==> src/rtl/timer_loader_if.sv <==
// timer_loader_if: bundle between the keypad/timer side and timer_loader.
//   Keypad side : key_valid, key_code, start, stop (and door_open when
//                 TIMER_LOADER_DOOR_EN is defined)
//   Timer side  : zero (from timer); data, loadn, clrn, enable (to timer)
//   Status      : digits, busy, done, err
// Modports: master = the environment (keypad, buttons, timer),
//           slave  = timer_loader itself.
interface timer_loader_if;
  logic       key_valid;
  logic [3:0] key_code;
  logic       start;
  logic       stop;
  logic       zero;
`ifdef TIMER_LOADER_DOOR_EN
  logic       door_open;
`endif
  logic [3:0] data;
  logic       loadn;
  logic       clrn;
  logic       enable;
  logic [1:0] digits;
  logic       busy;
  logic       done;
  logic       err;

  modport master (
    output key_valid, key_code, start, stop, zero,
`ifdef TIMER_LOADER_DOOR_EN
    output door_open,
`endif
    input  data, loadn, clrn, enable, digits, busy, done, err
  );

  modport slave (
    input  key_valid, key_code, start, stop, zero,
`ifdef TIMER_LOADER_DOOR_EN
    input  door_open,
`endif
    output data, loadn, clrn, enable, digits, busy, done, err
  );
endinterface

==> src/rtl/timer_loader.sv <==
// timer_loader: keypad front end for the countdown timer. Decimal keys are
// shifted into the timer through data/loadn; the block also drives the
// timer's clrn and enable and watches zero to close a run.
// Ports:
//   clock - timer clock
//   clr   - synchronous active-high reset
//   bus   - timer_loader_if.slave (keys, start/stop, timer load/control,
//           status outputs digits/busy/done/err)
// Optional build macro TIMER_LOADER_DOOR_EN adds bus.door_open: an open door
// pauses a run and refuses start.
// All outputs come straight from flops.
module timer_loader #(
  parameter int MAX_DIGITS = 3,
  parameter int MAX_TENS   = 5
) (
  input  logic           clock,
  input  logic           clr,
  timer_loader_if.slave  bus
);

  localparam logic [1:0] MAX_DIG_L  = 2'(MAX_DIGITS);
  localparam logic [3:0] MAX_TENS_L = 4'(MAX_TENS);

  typedef enum logic [1:0] {
    IDLE  = 2'd0,
    ENTRY = 2'd1,
    RUN   = 2'd2,
    PAUSE = 2'd3
  } state_t;

  state_t     state_r, state_s;
  logic [3:0] data_r, data_s;
  logic       loadn_r, loadn_s;
  logic       clrn_r, clrn_s;
  logic       enable_r, enable_s;
  logic [1:0] digits_r, digits_s;
  logic       busy_r, busy_s;
  logic       done_r, done_s;
  logic       err_r, err_s;
  // Shadow copy of what the timer holds, so start can be validated.
  logic [3:0] sh_mins_r, sh_mins_s;
  logic [3:0] sh_tens_r, sh_tens_s;
  logic [3:0] sh_ones_r, sh_ones_s;

  logic key_ok_s;
  logic entry_ok_s;
  logic door_s;

  assign key_ok_s   = bus.key_valid && (bus.key_code <= 4'd9);
  assign entry_ok_s = (sh_tens_r <= MAX_TENS_L) &&
                      ((sh_mins_r | sh_tens_r | sh_ones_r) != 4'd0);
`ifdef TIMER_LOADER_DOOR_EN
  assign door_s = bus.door_open;
`else
  assign door_s = 1'b0;
`endif

  // Next-state and next-output logic for the entry/run FSM.
  always_comb begin
    state_s   = state_r;
    data_s    = data_r;
    loadn_s   = 1'b1;
    clrn_s    = 1'b1;
    enable_s  = enable_r;
    digits_s  = digits_r;
    done_s    = 1'b0;
    err_s     = err_r;
    sh_mins_s = sh_mins_r;
    sh_tens_s = sh_tens_r;
    sh_ones_s = sh_ones_r;

    case (state_r)
      IDLE: begin
        enable_s = 1'b0;
        if (bus.start) begin
          // Nothing entered yet (digits is always 0 here).
          err_s = 1'b1;
        end else if (key_ok_s) begin
          data_s    = bus.key_code;
          loadn_s   = 1'b0;
          sh_mins_s = sh_tens_r;
          sh_tens_s = sh_ones_r;
          sh_ones_s = bus.key_code;
          digits_s  = digits_r + 2'd1;
          err_s     = 1'b0;
          state_s   = ENTRY;
        end else begin
          state_s = IDLE;
        end
      end

      ENTRY: begin
        // Priority: stop, then start, then key.
        if (bus.stop) begin
          clrn_s    = 1'b0;
          digits_s  = 2'd0;
          sh_mins_s = 4'd0;
          sh_tens_s = 4'd0;
          sh_ones_s = 4'd0;
          state_s   = IDLE;
        end else if (bus.start) begin
          if (door_s || !entry_ok_s) begin
            err_s = 1'b1;
          end else begin
            enable_s = 1'b1;
            state_s  = RUN;
          end
        end else if (key_ok_s) begin
          // Any legal key acknowledges a previous error, even when full.
          err_s = 1'b0;
          if (digits_r < MAX_DIG_L) begin
            data_s    = bus.key_code;
            loadn_s   = 1'b0;
            sh_mins_s = sh_tens_r;
            sh_tens_s = sh_ones_r;
            sh_ones_s = bus.key_code;
            digits_s  = digits_r + 2'd1;
          end else begin
            loadn_s = 1'b1;
          end
        end else begin
          state_s = ENTRY;
        end
      end

      RUN: begin
        // zero outranks door and stop so a finished run always reports done.
        if (bus.zero && enable_r) begin
          enable_s  = 1'b0;
          done_s    = 1'b1;
          digits_s  = 2'd0;
          sh_mins_s = 4'd0;
          sh_tens_s = 4'd0;
          sh_ones_s = 4'd0;
          state_s   = IDLE;
        end else if (door_s || bus.stop) begin
          enable_s = 1'b0;
          state_s  = PAUSE;
        end else begin
          enable_s = 1'b1;
        end
      end

      PAUSE: begin
        enable_s = 1'b0;
        if (bus.stop) begin
          clrn_s    = 1'b0;
          digits_s  = 2'd0;
          sh_mins_s = 4'd0;
          sh_tens_s = 4'd0;
          sh_ones_s = 4'd0;
          state_s   = IDLE;
        end else if (bus.start) begin
          if (door_s) begin
            err_s = 1'b1;
          end else begin
            enable_s = 1'b1;
            state_s  = RUN;
          end
        end else begin
          state_s = PAUSE;
        end
      end

      default: begin
        enable_s = 1'b0;
        state_s  = IDLE;
      end
    endcase

    busy_s = (state_s == RUN);
  end

  // State and output registers; clr forces the post-reset clear pulse.
  always_ff @(posedge clock) begin
    if (clr) begin
      state_r   <= IDLE;
      data_r    <= 4'd0;
      loadn_r   <= 1'b1;
      clrn_r    <= 1'b0;
      enable_r  <= 1'b0;
      digits_r  <= 2'd0;
      busy_r    <= 1'b0;
      done_r    <= 1'b0;
      err_r     <= 1'b0;
      sh_mins_r <= 4'd0;
      sh_tens_r <= 4'd0;
      sh_ones_r <= 4'd0;
    end else begin
      state_r   <= state_s;
      data_r    <= data_s;
      loadn_r   <= loadn_s;
      clrn_r    <= clrn_s;
      enable_r  <= enable_s;
      digits_r  <= digits_s;
      busy_r    <= busy_s;
      done_r    <= done_s;
      err_r     <= err_s;
      sh_mins_r <= sh_mins_s;
      sh_tens_r <= sh_tens_s;
      sh_ones_r <= sh_ones_s;
    end
  end

  assign bus.data   = data_r;
  assign bus.loadn  = loadn_r;
  assign bus.clrn   = clrn_r;
  assign bus.enable = enable_r;
  assign bus.digits = digits_r;
  assign bus.busy   = busy_r;
  assign bus.done   = done_r;
  assign bus.err    = err_r;

endmodule

==> src/flat_wrapper.sv <==
// flat-port wrapper written by rule: the top's interface ports become plain ports
module timer_loader_flat 
#(
  parameter int MAX_DIGITS = 3,
  parameter int MAX_TENS   = 5
)
  (clock, clr, bus_key_valid, bus_key_code, bus_start, bus_stop, bus_zero, bus_data, bus_loadn, bus_clrn, bus_enable, bus_digits, bus_busy, bus_done, bus_err);
  timer_loader_if bus_i ();
  input  logic clock;
  input  logic clr;
  input wire logic [$bits(bus_i.key_valid)-1:0] bus_key_valid;
  input wire logic [$bits(bus_i.key_code)-1:0] bus_key_code;
  input wire logic [$bits(bus_i.start)-1:0] bus_start;
  input wire logic [$bits(bus_i.stop)-1:0] bus_stop;
  input wire logic [$bits(bus_i.zero)-1:0] bus_zero;
  output wire logic [$bits(bus_i.data)-1:0] bus_data;
  output wire logic [$bits(bus_i.loadn)-1:0] bus_loadn;
  output wire logic [$bits(bus_i.clrn)-1:0] bus_clrn;
  output wire logic [$bits(bus_i.enable)-1:0] bus_enable;
  output wire logic [$bits(bus_i.digits)-1:0] bus_digits;
  output wire logic [$bits(bus_i.busy)-1:0] bus_busy;
  output wire logic [$bits(bus_i.done)-1:0] bus_done;
  output wire logic [$bits(bus_i.err)-1:0] bus_err;
  assign bus_i.key_valid = bus_key_valid;
  assign bus_i.key_code = bus_key_code;
  assign bus_i.start = bus_start;
  assign bus_i.stop = bus_stop;
  assign bus_i.zero = bus_zero;
  assign bus_data = bus_i.data;
  assign bus_loadn = bus_i.loadn;
  assign bus_clrn = bus_i.clrn;
  assign bus_enable = bus_i.enable;
  assign bus_digits = bus_i.digits;
  assign bus_busy = bus_i.busy;
  assign bus_done = bus_i.done;
  assign bus_err = bus_i.err;
  timer_loader #(.MAX_DIGITS(MAX_DIGITS), .MAX_TENS(MAX_TENS)) u_core (.clock(clock), .clr(clr), .bus(bus_i));
endmodule
==> config.mk <==
export PLATFORM = asap7
export DESIGN_NAME = timer_loader_flat
export DESIGN_NICKNAME = d
export VERILOG_FILES = /design/src/rtl/timer_loader_if.sv /design/src/rtl/timer_loader.sv /design/src/flat_wrapper.sv
export SDC_FILE = /design/constraint.sdc
export NUM_CORES = 1
export LEC_CHECK = 0
export ABC_AREA = 1
export BUFFER_PORTS_ARGS = -buffer_cell BUFx2_ASAP7_75t_R
export CAP_MARGIN = 20
export CORE_MARGIN = 1
export CORE_UTILIZATION = 25
export CORNER = BC
export DETAILED_ROUTE_END_ITERATION = 8
export PLACE_DENSITY_LB_ADDON = 0.3
export SYNTH_ARGS = -nofsm -noshare
export SYNTH_HDL_FRONTEND = slang
export SYNTH_SLANG_ARGS = --single-unit
==> constraint.sdc <==
# times in ps, capacitances in fF
create_clock -name clock -period 265 [get_ports clock]
set_clock_uncertainty 5 [all_clocks]
set_input_delay 66.25 -clock clock [delete_from_list [all_inputs] [get_ports clock]]
set_output_delay 66.25 -clock clock [all_outputs]
set_load 0.5 [all_outputs]
# Word-level counts from Yosys, hierarchy flattened
# Cells that the tools add are included.
totals:
  output_inout_bits: 12
  in_bits: 10
  ff_bits: 26
  elab_cells: 117
classes:
  n_eq_ne: 18
  magnitude_cmp: 3
  add_sub_neg: 1
  muxes: 68
  n_reduce_logical: 12
  n_bitwise: 3
ops:
  columns: ["op", "n"]
  rows:
  - ["2-to-1 mux 4 bit", 21]
  - ["one-hot mux 4 bit (4 select lines)", 3]
  - ["2-to-1 mux 2 bit", 16]
  - ["2-to-1 mux 1 bit", 22]
  - ["one-hot mux 2 bit (4 select lines)", 2]
  - ["AND reduction 7 bit", 2]
  - ["inequality test 2 x 1 -> 1 bit, second input constant", 5]
  - ["inequality test 2 bit, second input constant", 5]
  - ["OR 4 bit", 2]
  - ["one-hot mux 4 bit (2 select lines)", 1]
  - ["== test 2 bit, second input constant", 3]
  - ["inequality test 3 x 2 -> 1 bit, second input constant", 2]
  - ["inequality test 3 bit, second input constant", 2]
  - ["AND reduction 3 bit", 2]
  - ["<= comparator 4 x 3 -> 1 bit, second input constant", 1]
  - ["<= comparator 4 bit, second input constant", 1]
  - ["one-hot mux 1 bit (2 select lines)", 2]
  - ["one-hot mux 1 bit (4 select lines)", 1]
  - ["nonzero test 4 bit", 1]
  - ["OR reduction 2 bit", 2]
  - ["logical AND 1 bit", 3]
  - ["adder 2 x 1 -> 2 bit, second input constant", 1]
  - ["== test 2 x 1 -> 1 bit, second input constant", 1]
  - ["logical NOT 2 bit", 1]
  - ["3 further kinds", 3]

# Logic depth before layout (Yosys ltp)
# Gate-level depths: netlist of run 1.
logic_depth:
  ltp_word: 9
  ltp_mapped: 10
  mapped_depth_nobuf: 8

# Worst setup path after synthesis of run 1
# Ideal clock, no wire load.
synth_timing:
  path_kind: "input port to flip-flop"
  start: "in bus_start"
  end: "reg u_core.data_r[0], in the netlist u_core.bus.data[0]"
  arrival_ps: 192.1
  required_time_ps: 246.1
  path_buffers: 2
  path_stages: 9
  setup_slack_ps: 54.0
  cell_sequence: "BUFx3 INVx2 NOR2x1 INVx2 AND2x2 AND2x4 BUFx4f NAND3x1 AOI21x1"
synth_between:
  elab_chain_len: 2
  word_cells_on_any_way: 3
  classes_between: "2 x eq/ne; 1 x reduce/logical"
synth_rtl:
  columns: ["item", "line", "source"]
  rows:
  - ["from (decl)", "flat_wrapper.sv:13", "input wire logic [$bits(bus_i.start)-1:0] bus_start;"]
  - ["inequality test 2 bit (no source line)", null, null]
  - ["AND reduction 7 bit (no source line) *", null, null]
  - ["to (signal assigned)", "timer_loader.sv:191", "data_r <= data_s;"]
  - ["to (decl)", "timer_loader.sv:32", "logic [3:0] data_r, data_s;"]
# Mark *: on every way between the ends. The rest lies on a longest branch, timed or not.
# A chain may end at the register's enable or synchronous reset.

# Worst setup path after layout of run 1
layout_timing:
  start: "reg u_core.state_r[0]"
  end: "reg u_core.data_r[3], in the netlist u_core.bus.data[3]"
layout_between:
  elab_chain_len: 3
  word_cells_on_any_way: 11
  classes_between: "7 x eq/ne; 1 x mux; 3 x reduce/logical"
layout_rtl:
  columns: ["item", "line", "source"]
  rows:
  - ["from (decl)", "timer_loader.sv:31", "state_t state_r, state_s;"]
  - ["from (signal assigned)", "timer_loader.sv:190", "state_r <= state_s;"]
  - ["== test 2 x 1 -> 1 bit / logical NOT 2 bit (equally long branches)", "timer_loader.sv:72", "case (state_r)"]
  - ["inequality test 2 x 1 -> 1 bit (no source line), or another cell as far along", null, null]
  - ["AND reduction 7 bit (no source line)", null, null]
# Several ways; a longest one is shown, not always the timed one.

==> out/qor.csv, run 1 <==
metric,value,unit
cp-end-kind,flip-flop,
cp-startpoint,u_core.state_r[0]$_SDFF_PP0_,
critical_path.top_delay_family,flip-flops,
coreArea,91.3,um2
outcome,completed,
dieWidth,11.7,um
worstPathRequired,288,ps
hold_path.class,in2reg,
grt_use_m2,9.79,%
start_kind,flip-flop,
layout_common_cells,"INVx1 (34), OAI21x1 (26), DFFHQNx1 (26)",
slew_violations,0,
synth_cell_types,27,
io_pins,22,
ctsLongestPathBuffers,2,
grt_pass1_wl,694,um
vdd_drop_max,2970,uV
fin_crit,206,ps
cts_resized,0,
post_cts.repair.setup_buffers,0,
r2r_slack,59,ps
maxSlewHeadroom,77.9,%
wl_per_cell,1.49,um
worstSetupPathType,reg2reg,
path_depth,6,
tritoncts,done,
port-buffer-count,21,
synth_nets,197,
layout_commonest_cell,INVx1,
hold_slack,31.9,ps
endpoint,u_core.bus.data[3]$_SDFFE_PP0P_,
swShare,36.4,%
tns,0,ps
first_pass_iters,2,
worst_pin_slew,70.8,ps
dp_slack,29.5,ps
clock-root-buffer,BUFx2,
p_clk_share,20.5,%
fin_ws,59.4,ps
final-setup-viol-count,0,
drc,0,
vias,1508,
worst_ep_arrival_time,229,ps
h-tree-depth,1,
ys_warn_count,1,
syn-cell-area,23.6,um2
viasPerCell,5.46,
dieArea,137,um2
p_leak,15.4,nW
share_comb_of_total_power,30.0,%
cts_hold_buf,0,
worst_path_largest_cell_delay,65,ps
ant_nets,0,
layout-drive-gt1-share,23.3,%
rsz0062_at_grt,false,
slowest_stage,DFFHQNx1,
diodes,0,
intPower,0.212,mW
cp_max_fo,13,
synth_seq_area_share,32.1,%
area_growth,13.3,%
grt_max_degree,23,
grt_usage,3.98,%
grtUsagem3,7.04,%
final_util,29.3,%
overflow,0,
initialDrtViolationCount,47,
syn-instance-count,187,
rr_worst_depth,6,
power_density,12400,mW/mm2
finalPower,0.333,mW
crit_buf_inv,1,
max_clock_freq,4.86,GHz
wirelength,411,um
grt_pass1_vias,1390,
net-switching-power,0.121,mW
clock-sinks,26,
ys_seq_elements,26,
num_rows,35,
crit_chain,"OA21x2, AND2x2, AND2x4, INVx1, OAI21x1, AOI21x1",
numCtsBuffers,3,
gp_congestion,0.495,
use_m4,1.47,%
clk_latency,40,ps
seqPwrFrac,49.6,%
finalNetCount,217,
r2r-start,u_core.state_r[0]$_SDFF_PP0_,
drv_cap,0,
clk_pin_slew,34,ps
reg2reg_to,u_core.bus.data[3]$_SDFFE_PP0P_,
floorplan.initialDensity,25.9,%
top_usage_layer,M2,
hold_viol,0,
post-route-period-util,77.6,%
die_y,11.7,um
hpwl,322,um
syn_avg_cell_area,0.126,um2
==> cell type report <==
| cell class | count | area (um2) |
|---|---|---|
| sequential | 26 | 7.58 |
| clock inverter | 1 | 0.0729 |
| fill | 451 | 64.6 |
| timing repair buffer | 25 | 1.94 |
| tap | 70 | 2.04 |
| clock buffer | 3 | 0.219 |
| inverter | 39 | 1.84 |
| multi-input combinational | 112 | 13.1 |
==> sequential cells by signal, summed over array words and instances, names as in the netlist, 2 cells and up <==
name	cells
u_core.bus.digits	2
u_core.bus.data	4
u_core.sh_mins_r	4
u_core.sh_tens_r	4
u_core.sh_ones_r	4
u_core.state_r	2
==> cells in the mapped netlist <==
library cell  count  area [um2]
OAI21x1          26        3.03
OR4x1             1       0.102
OA21x2            4       0.408
NAND2x1          14        1.22
INVx1            34        1.49
AOI211x1          2       0.350
BUFx4f            1       0.117
DFFHQNx1         26        7.58
AND3x1            2       0.175
AO21x1            3       0.262
BUFx2             4       0.292
NAND2x2           1       0.146
NOR2x1            9       0.787
AND2x4            2       0.292
BUFx3             2       0.175
BUFx12f           1       0.262
BUFx6f            2       0.292
NAND3x1          17        2.73
INVx4             2       0.175
OA211x2           1       0.117
AOI21x1          23        2.68
AND4x1            1       0.102
NOR2x2            1       0.146
XOR2x2            1       0.160
AND2x2            3       0.262
INVx2             3       0.175
OR2x2             1      0.0875
==> metal layers <==
metal	share of wire, %	routed length [um]	vias up
M7	0	0	-
M6	0	0	0
M5	2.2	9	0
M4	5.1	21	14
M3	44	181	41
M2	48	198	819
M1	-	-	634
==> logic make-up (layout without fill, tap and decap cells) <==
| logic type | Yosys count | count (layout) | synth area share [%] |
|---|---|---|---|
| compound gates | 59 | 59 | 29.0 |
| xor+xnor | 1 | 1 | 0.679 |
| buf+inv | 49 | 68 | 12.6 |
| flops | 26 | 26 | 32.1 |
| simple gates | 52 | 52 | 25.6 |
==> power by group through the flow <==
stage	logic, mW	clock network, mW	registers [mW]
after floorplan	0.0913	0	0.169
after global placement	0.101	0	0.171
after detailed placement	0.101	0	0.171
after CTS	0.101	0.0697	0.165
after global routing	0.105	0.0736	0.166
final	0.0997	0.0681	0.165
==> stage by stage <==
step	instance area (um2)	cells
floorplan	23.6	187
global placement	26.5	272
detailed placement	26.5	272
CTS	26.8	276
global route	26.8	276
finish	26.8	276
==> how the worst min path moves through the flow <==
stage,endpoint,slack (ps),from,depth (start not counted)
after global routing,u_core.bus.done$_SDFF_PP0_,30,bus_zero,2
after detailed placement,u_core.bus.data[3]$_SDFFE_PP0P_,39,u_core.bus.data[3]$_SDFFE_PP0P_,3
after CTS,u_core.bus.done$_SDFF_PP0_,31,bus_zero,2
after floorplan,u_core.bus.data[0]$_SDFFE_PP0P_,38,u_core.bus.data[0]$_SDFFE_PP0P_,3
final,u_core.bus.done$_SDFF_PP0_,32,bus_zero,2
after global placement,u_core.bus.data[3]$_SDFFE_PP0P_,38,u_core.bus.data[3]$_SDFFE_PP0P_,3
No activity file was read; power rests on OpenSTA's default activity.
==> inputs of run 2 (changes only) <==
==> constraint.sdc (replaced) <==
# times in ps, capacitances in fF
create_clock -name clock -period 190 [get_ports clock]
set_clock_uncertainty 5 [all_clocks]
set_input_delay 47.5 -clock clock [delete_from_list [all_inputs] [get_ports clock]]
set_output_delay 47.5 -clock clock [all_outputs]
set_load 0.5 [all_outputs]
==> out/qor.csv, run 2 (synthesis gave the netlist of run 1 again) <==
metric,value,unit
area_growth,19.2,%
layoutNonFillerInstCount,290,
intPower,0.310,mW
placed_cells,286,
slowest_stage,DFFHQNx1,
net-switching-power,0.172,mW
first_pass_iters,2,
drv_cap,0,
p_clk_share,19.6,%
rr_worst_depth,8,
share_comb_of_total_power,32.9,%
swShare,35.7,%
post-route-period-util,96.5,%
clock-root-buffer,BUFx2,
worstPathRequired,212,ps
outcome,completed,
numCtsBuffers,3,
drc,0,
final_util,30.8,%
grt_pass1_vias,1516,
final-setup-viol-count,0,
p_leak,17.1,nW
port-buffer-count,21,
worst_pin_slew,82.3,ps
layout_common_cells,"INVx1 (34), OAI21x1 (26), DFFHQNx1 (26)",
layout_commonest_cell,INVx1,
cts_resized,0,
dieArea,137,um2
r2r-start,u_core.state_r[1]$_SDFF_PP0_,
viasPerCell,5.42,
grt_max_degree,23,
hold_viol,0,
slew_violations,0,
hp-start,bus_zero,
ant_nets,0,
floorplan.initialDensity,25.9,%
clk_latency,39,ps
use_m4,1.09,%
fin_ws,6.57,ps
num_rows,35,
vias,1573,
dieWidth,11.7,um
top_usage_layer,M2,
layout-drive-gt1-share,28.2,%
r2r_slack,7,ps
crit_chain,"BUFx3, AND2x4, OAI21x1, INVx4, NOR2x2, INVx4, OAI21x1, AOI21x1",
seqPwrFrac,47.5,%
worst_path_largest_cell_delay,54,ps
maxSlewHeadroom,74.3,%
overflow,0,
io_pins,22,
power_density,17100,mW/mm2
finalNetCount,231,
grt_usage,4.07,%
wirelength,427,um
wl_per_cell,1.47,um
grt_pass1_wl,704,um
post_cts.repair.setup_buffers,0,
diodes,0,
tritoncts,done,
grtUsagem3,7.13,%
final_area,28.2,um2
cp-end-kind,flip-flop,
cts_hold_buf,0,
reg2reg_to,u_core.sh_ones_r[3]$_SDFFE_PP0P_,
hold_path.class,in2reg,
whs_endpoint,u_core.bus.done$_SDFF_PP0_,
rsz0062_at_grt,false,
ctsLongestPathBuffers,2,
worst_ep_arrival_time,206,ps
dp_slack,3.37,ps
initialDrtViolationCount,15,
max_clock_freq,5.45,GHz
cp_max_fo,14,
hpwl,327,um
die_y,11.7,um
grt_use_m2,10.3,%
fin_crit,183,ps
gp_congestion,0.524,
finalPower,0.482,mW
worstSetupPathType,reg2reg,
vdd_drop_max,3740,uV
clock-sinks,26,
holdPathStages,2,
start_kind,flip-flop,
coreArea,91.3,um2
dpl_cell_area,27.9,um2
clk_pin_slew,35,ps
h-tree-depth,1,
==> run 2: worst max path at each step <==
stage	startpoint	end	cells after the start
6_report	u_core.state_r[1]$_SDFF_PP0_	u_core.sh_ones_r[3]$_SDFFE_PP0P_	8
4_1_cts	u_core.state_r[1]$_SDFF_PP0_	u_core.sh_ones_r[3]$_SDFFE_PP0P_	8
2_1_floorplan	bus_key_code[2]	u_core.sh_mins_r[0]$_SDFFE_PP0P_	9
3_3_place_gp	bus_key_code[1]	u_core.sh_ones_r[0]$_SDFFE_PP0P_	9
3_5_place_dp	bus_key_code[1]	u_core.sh_ones_r[3]$_SDFFE_PP0P_	9
5_1_grt	u_core.state_r[1]$_SDFF_PP0_	u_core.sh_ones_r[3]$_SDFFE_PP0P_	8
==> run 2: power by group through the flow <==
stage	logic, mW	clock network [mW]	registers [mW]
final	0.159	0.0943	0.229
after global routing	0.166	0.103	0.230
after CTS	0.160	0.0983	0.229
after detailed placement	0.160	0	0.237
after global placement	0.160	0	0.237
after floorplan	0.128	0	0.236
==> run 2: critical path: cells and delay by family, from the launching register on <==
| kind | cells | cell delay (ps) |
|---|---|---|
| AOI/OAI and AO/OA | 3 | 34 |
| DFF | 1 | 54 |
| buffers and inverters | 3 | 47 |
| and+or+nand+nor | 2 | 25 |
==> run 2: per-stage QoR <==
step	setup TNS [ps]	hold slack [ps]
floorplan	-4.87	37.5
global placement	0	38.3
detailed placement	0	38.4
CTS	0	11.9
global route	0	11.5
finish	0	12.5
==> run 2: cell type report <==
cell class / instances / area (um2)
Timing Repair Buffer: 39 / 3.34
Clock buffer: 3 / 0.219
Sequential cell: 26 / 7.58
Multi-Input combinational cell: 112 / 13.1
Fill cell: 422 / 63.2
Tap cell: 70 / 2.04
Inverter: 39 / 1.84
Clock inverter: 1 / 0.0729
==> run 2: metal layers <==
metal  vias to the layer above  wire, um
M1                         662         -
M2                         853       205
M3                          47       185
M4                          11        24
M5                           0        12
M6                           0         0
M7                           -         0
